## src/rtl/crossing_scheduler.sv

```systemverilog
`default_nettype none
// ============================================================================
//  Module      : crossing_scheduler
//  Description : Round-robin scheduler for a shared pedestrian crossing.
//                Three request buttons are latched into a pending vector;
//                one owner at a time is granted a crossing made of a single
//                START pulse cycle, CROSS_CYCLES cycles of CROSS and
//                MIN_GAP cycles of GAP before the next crossing can launch.
//
//  Ports       : clock     - single clock, rising edge
//                reset     - synchronous active-high reset
//                req[2:0]  - request buttons, bit i = requester i
//                emergency - override input (XSCHED_EMERGENCY_EN only)
//                start     - one-cycle launch pulse
//                grant[2:0]- one-hot owner of current crossing, 0 if none
//                pending   - latched requests not yet served
//                busy      - high whenever the scheduler is not idle
//
//  Option      : define XSCHED_EMERGENCY_EN to add the emergency input and
//                the HOLD state (abort crossing, resume via GAP).
//
//  Revision    : 1.0  initial release
// ============================================================================
module crossing_scheduler #(
    parameter int unsigned CROSS_CYCLES = 10,
    parameter int unsigned MIN_GAP      = 4
) (
    input  logic       clock,
    input  logic       reset,
    input  logic [2:0] req,
`ifdef XSCHED_EMERGENCY_EN
    input  logic       emergency,
`endif
    output logic       start,
    output logic [2:0] grant,
    output logic [2:0] pending,
    output logic       busy
);

    localparam logic [7:0] c_CROSS_LAST = 8'(CROSS_CYCLES - 1);
    localparam logic [7:0] c_GAP_LAST   = 8'(MIN_GAP - 1);

`ifdef XSCHED_EMERGENCY_EN
    typedef enum logic [2:0] {
        S_IDLE  = 3'd0,
        S_START = 3'd1,
        S_CROSS = 3'd2,
        S_GAP   = 3'd3,
        S_HOLD  = 3'd4
    } state_t;
`else
    typedef enum logic [1:0] {
        S_IDLE  = 2'd0,
        S_START = 2'd1,
        S_CROSS = 2'd2,
        S_GAP   = 2'd3
    } state_t;
`endif

    state_t     r_state;
    logic [2:0] r_pending;
    logic [2:0] r_grant;
    logic       r_start;
    logic       r_busy;
    logic       r_arm;
    logic [1:0] r_rr_ptr;
    logic [7:0] r_cross_cnt;
    logic [7:0] r_gap_cnt;

    logic [2:0] w_pend_set;
    logic [1:0] w_win_idx;
    logic [2:0] w_win_oh;
    logic [1:0] w_next_ptr;

    // First set bit among (a, b, c) in that search order.
    function automatic logic [1:0] f_first(input logic [2:0] p,
                                           input logic [1:0] a,
                                           input logic [1:0] b,
                                           input logic [1:0] c);
        if (p[a]) begin
            return a;
        end else if (p[b]) begin
            return b;
        end else begin
            return c;
        end
    endfunction

    assign w_pend_set = r_pending | req;

    // Round-robin search starting at r_rr_ptr, wrapping modulo 3.
    always_comb begin
        w_win_idx = 2'd0;
        case (r_rr_ptr)
            2'd1:    w_win_idx = f_first(r_pending, 2'd1, 2'd2, 2'd0);
            2'd2:    w_win_idx = f_first(r_pending, 2'd2, 2'd0, 2'd1);
            default: w_win_idx = f_first(r_pending, 2'd0, 2'd1, 2'd2);
        endcase
        w_win_oh   = 3'b001 << w_win_idx;
        w_next_ptr = (w_win_idx == 2'd2) ? 2'd0 : (w_win_idx + 2'd1);
    end

    always_ff @(posedge clock) begin
        if (reset) begin
            r_state     <= S_IDLE;
            r_pending   <= 3'b000;
            r_grant     <= 3'b000;
            r_start     <= 1'b0;
            r_busy      <= 1'b0;
            r_arm       <= 1'b0;
            r_rr_ptr    <= 2'd0;
            r_cross_cnt <= 8'd0;
            r_gap_cnt   <= 8'd0;
        end else begin
            r_pending <= w_pend_set;
            r_start   <= 1'b0;
            r_arm     <= 1'b0;
`ifdef XSCHED_EMERGENCY_EN
            if (emergency) begin
                // Abort whatever is in progress; pending and rr_ptr survive.
                r_state     <= S_HOLD;
                r_grant     <= 3'b000;
                r_busy      <= 1'b1;
                r_cross_cnt <= 8'd0;
                r_gap_cnt   <= 8'd0;
            end else begin
`else
            begin
`endif
                case (r_state)
                    S_IDLE: begin
                        // One qualifying idle cycle with requests waiting
                        // arms the launch; the crossing starts on the next edge.
                        if (r_arm) begin
                            r_state   <= S_START;
                            r_start   <= 1'b1;
                            r_grant   <= w_win_oh;
                            r_busy    <= 1'b1;
                            r_rr_ptr  <= w_next_ptr;
                            // Clearing the winner beats a simultaneous press.
                            r_pending <= w_pend_set & ~w_win_oh;
                        end else begin
                            r_arm <= |r_pending;
                        end
                    end
                    S_START: begin
                        r_state     <= S_CROSS;
                        r_cross_cnt <= 8'd0;
                    end
                    S_CROSS: begin
                        if (r_cross_cnt == c_CROSS_LAST) begin
                            r_state   <= S_GAP;
                            r_grant   <= 3'b000;
                            r_gap_cnt <= 8'd0;
                        end else begin
                            r_cross_cnt <= r_cross_cnt + 8'd1;
                        end
                    end
                    S_GAP: begin
                        if (r_gap_cnt == c_GAP_LAST) begin
                            r_state <= S_IDLE;
                            r_busy  <= 1'b0;
                        end else begin
                            r_gap_cnt <= r_gap_cnt + 8'd1;
                        end
                    end
`ifdef XSCHED_EMERGENCY_EN
                    S_HOLD: begin
                        // Emergency has cleared: always pass through a full gap.
                        r_state   <= S_GAP;
                        r_gap_cnt <= 8'd0;
                    end
`endif
                    default: begin
                        r_state <= S_IDLE;
                        r_grant <= 3'b000;
                        r_busy  <= 1'b0;
                    end
                endcase
            end
        end
    end

    assign start   = r_start;
    assign grant   = r_grant;
    assign pending = r_pending;
    assign busy    = r_busy;

endmodule
`default_nettype wire

```

## config.mk

```make
export PLATFORM = asap7
export DESIGN_NAME = crossing_scheduler
export DESIGN_NICKNAME = d
export VERILOG_FILES = /design/src/rtl/crossing_scheduler.sv
export SDC_FILE = /design/constraint.sdc
export NUM_CORES = 1
export LEC_CHECK = 0
export BUFFER_PORTS_ARGS = -buffer_cell BUFx2_ASAP7_75t_R
export CAP_MARGIN = 20
export CORE_UTILIZATION = 58
export CORNER = TC
export DETAILED_ROUTE_END_ITERATION = 6
export PLACE_DENSITY = 0.79
export REMOVE_ABC_BUFFERS = 1
export SETUP_SLACK_MARGIN = 15.0
export SLEW_MARGIN = 5
export SYNTH_ARGS = -nofsm -noshare
export SYNTH_HDL_FRONTEND = slang
export SYNTH_SLANG_ARGS = --single-unit
export TNS_END_PERCENT = 20
```

## constraint.sdc

```tcl
# times in ps, capacitances in fF
create_clock -name clock -period 300 [get_ports clock]
set_clock_uncertainty 15 [all_clocks]
set_input_delay 15 -clock clock [delete_from_list [all_inputs] [get_ports clock]]
set_output_delay 15 -clock clock [all_outputs]
set_load 2 [all_outputs]
```

==> metrics.md <==
| Metric | Value |
|---|---|
| Skew-Pair Late Insertion Delay | 49 ps |
| Final cell count without fillers | 226 |
| DP HPWL | 229 um |
| WP data arrival | 303 ps |
| Tightest Hold Check Type | input pin to register |
| Die Footprint | 62.3 um^2 |
| Ys Warns | 1 |
| Worst Hold Path EP | pending[1] |
| First-pass GRT wire length | 552 um |
| Sequential fraction of the synthesis area | 42.0% |
| Worst path max stage delay | 64 ps |
| R2r endpoint | r_cross_cnt[7] |
| Final net count | 189 |
| Routed length per instance | 1.37 um |
| Crit path max fanout | 4 |
| Placer congestion estimate | 0.470 |
| Clock transition at path regs | 26 ps |
| Critical path type | register to register |
| Area of the mapped netlist | 20.1 um^2 |
| Placed Cells | 208 |
| RSZ-0062 raised after global routing | false |
| Maximum buffer depth of the clock tree | 2 |
| Largest net degree at the start of global routing | 10 |
| Hold Crit Start | req[1] |
| Worst hold path depth | 4 |
| I/O Buffers | 12 |
| Number of global-route vias before repair | 1,385 |
| Final Hold Viols | 0 |
| Most frequent CP cell | OR3x1 |
| Root buf cell | BUFx2 |
| Final ANT Viol Nets | 0 |
| Effective utilization at floorplan | 60.9% |
| TritonCTS sink count | 29 |
| Pwr Density | 9790 nW/um^2 |
| Via density | 6.13 |
| Htree depth | 2 |
| Synth-to-layout area growth | 18.5% |
| Critical Path Sink Type | register |
| Die height | 7.89 um |
| Tmin final | 278 ps |
| Post-CTS Resized | 0 |
| Worst setup SP type | register |
| CP required | 325 ps |
| CTS tree | done |
| Drc violations | 0 |
| Global route overflow | 0 |
| Syn_area_per_cell | 0.133 um^2 |
| N_diodes | 0 |
| R2R depth | 5 |
| Number of buffers created by CTS | 5 |
| Slowest cell on the critical path | DFFHQNx1 |
| FF-to-FF setup slack | 22 ps |
| Vias | 1,386 |
| First drt pass iteration count | 2 |
| Status | complete, no violations |
| Sum Neg Setup Slack | 0 ps |
| Max-cap violations | 0 |
| Slew @ Worst Pin | 71.4 ps |
| Synthesized flop and latch total | 29 |
| Width of the chip | 7.89 um |
| Fill count | 166 |
| Final Slew Violations | 0 |
| Post-synthesis cell count | 151 |
| CP Cell Sequence | OR3x1, OR4x2, OR3x1, XOR2x2, AND2x4 |
| Cell Area, Placed | 22.5 um^2 |
| Synth unique cells | 28 |
| FF-to-FF Start | r_cross_cnt[2] |
| DR iter-0 viols | 27 |
| Final wirelength | 310 um |
| LEAKAGE | 22.0 nW |
| Final Instance Area | 23.9 um^2 |
| Row count | 21 |
| # IOs | 13 |
| Peak Freq | 3.60 GHz |
| Gr usage total | 7.14% |
| Final setup viols | 0 |
| Ratio of cells with drive above 1 in the final layout | 39.7% |
| Worst slew margin | 77.7% |
| Peak supply drop | 0.00688 V |
| Core Area | 33.1 um^2 |
| Period utilization | 92.7% |
[what timing repair did]
item / 4_1_cts / 5_1_grt
endpoints found under the hold margin: 9 / 0
setup buffers: 0 / 0
hold buffers: 11 / 0
[state kept, by name, indices dropped and copies added, names as in the netlist]
| signal | count |
|---|---|
| r_state | 2 |
| start | 1 |
| r_cross_cnt | 8 |
| grant | 3 |
| pending | 3 |
| r_rr_ptr | 2 |
| busy | 1 |
| r_gap_cnt | 8 |
| r_arm | 1 |
[metal layers]
layer	routed length [um]	part of all wire (%)	global-route usage, %	vias to the layer above
M2	116	37	14.6	740
M3	157	51	14.3	54
M1	-	-	-	576
M5	12	3.9	2.45	0
M4	23	7.4	3.75	16
M6	0	0	0	0
M7	0	0	0	-
[how the worst max path moves through the flow]
stage                           endpoint  cells after the start      startpoint  slack [ps]
after CTS                 r_cross_cnt[7]                      5  r_cross_cnt[2]          21
after floorplan           r_cross_cnt[7]                      5      r_state[0]          23
after global routing      r_cross_cnt[7]                      5  r_cross_cnt[2]          16
final                     r_cross_cnt[7]                      5  r_cross_cnt[2]          22
after global placement    r_cross_cnt[7]                      5  r_cross_cnt[2]          27
after detailed placement  r_cross_cnt[7]                      5  r_cross_cnt[2]          21
[placed cells by master (no fill, tap or decap), types with 2 or more instances in the layout]
master | Yosys | final
OR3x1 | 8 | 8
NOR2x1 | 6 | 6
OAI21x1 | 6 | 6
XOR2x2 | 3 | 3
AOI21x1 | 4 | 4
INVx1 | 23 | 23
OA21x2 | 7 | 7
NAND2x1 | 9 | 9
OA211x2 | 7 | 7
AND3x1 | 10 | 10
OR2x2 | 3 | 3
AND4x1 | 5 | 5
DFFHQNx1 | 29 | 29
AND2x4 | 2 | 2
XNOR2x2 | 4 | 4
AO21x1 | 4 | 4
AND2x2 | 9 | 9
BUFx2 | 1 | 29
AO32x1 | 2 | 2
BUFx3 | 0 | 4
[logic make-up after synthesis]
group / synth area share [%]
AND/OR/NAND/NOR: 27.4
AO/OA/AOI/OAI: 18.2
flip-flops: 42.0
buffers and inverters: 5.36
XOR/XNOR: 6.44
adder cells (fa/ha/maj): 0.652
[report_power, final]
part / total (mW) / internal, mW / switching (mW)
logic: 0.0427 / 0.0201 / 0.0226
registers: 0.128 / 0.123 / 0.00521
clock network: 0.0630 / 0.0263 / 0.0367
total: 0.234 / 0.169 / 0.0645
[worst max-delay path, delay by kind of cell, from the launching register on]
| family | cells | cell delay [ps] |
|---|---|---|
| XOR/XNOR | 1 | 37 |
| AND/OR/NAND/NOR | 4 | 153 |
| flip-flops | 1 | 64 |
[per-stage QoR]
step	power [mW]	setup WS, ps	util [%]	hold slack, ps
after global routing	0.241	16.2	72.2	9.03
after CTS	0.235	20.7	72.2	13.8
after global placement	0.172	27.0	68.1	29.0
after detailed placement	0.173	21.5	68.1	29.1
final	0.234	22.0	72.2	14.5
after floorplan	0.162	22.6	-	-5.29
[layout make-up]
cell class	count	area (um^2)	share of cell area (%)
multi-input cells	98	10.6	44.4
flip-flops and latches	29	8.46	35.4
repair buffers	27	2.03	8.49
well taps	42	1.22	5.13
inverters	23	1.01	4.22
clock buffers	7	0.554	2.32
[Yosys cell counts]
| master | instances | share of area (%) |
|---|---|---|
| NOR2x2 | 1 | 0.72 |
| OR3x1 | 8 | 3.5 |
| OA21x2 | 7 | 3.5 |
| DFFHQNx1 | 29 | 42 |
| AND5x2 | 1 | 1.4 |
| NOR2x1 | 6 | 2.6 |
| AO21x1 | 4 | 1.7 |
| OR4x1 | 1 | 0.51 |
| OR2x2 | 3 | 1.3 |
| OR4x2 | 1 | 0.58 |
| AOI21x1 | 4 | 2.3 |
| XNOR2x1 | 1 | 0.87 |
| NAND2x1 | 9 | 3.9 |
| INVx1 | 23 | 5.0 |
| AND4x1 | 5 | 2.5 |
| XNOR2x2 | 4 | 3.2 |
| AND2x2 | 9 | 3.9 |
| AO32x1 | 2 | 1.2 |
| BUFx2 | 1 | 0.36 |
| AND3x1 | 10 | 4.3 |
| AOI211x1 | 1 | 0.87 |
| OA211x2 | 7 | 4.1 |
| AOI221x1 | 1 | 1.0 |
| AND2x4 | 2 | 1.4 |
| MAJx2 | 1 | 0.65 |
| OAI21x1 | 6 | 3.5 |
| AND5x1 | 1 | 0.58 |
| XOR2x2 | 3 | 2.4 |
(Power assumes the default switching activity.)
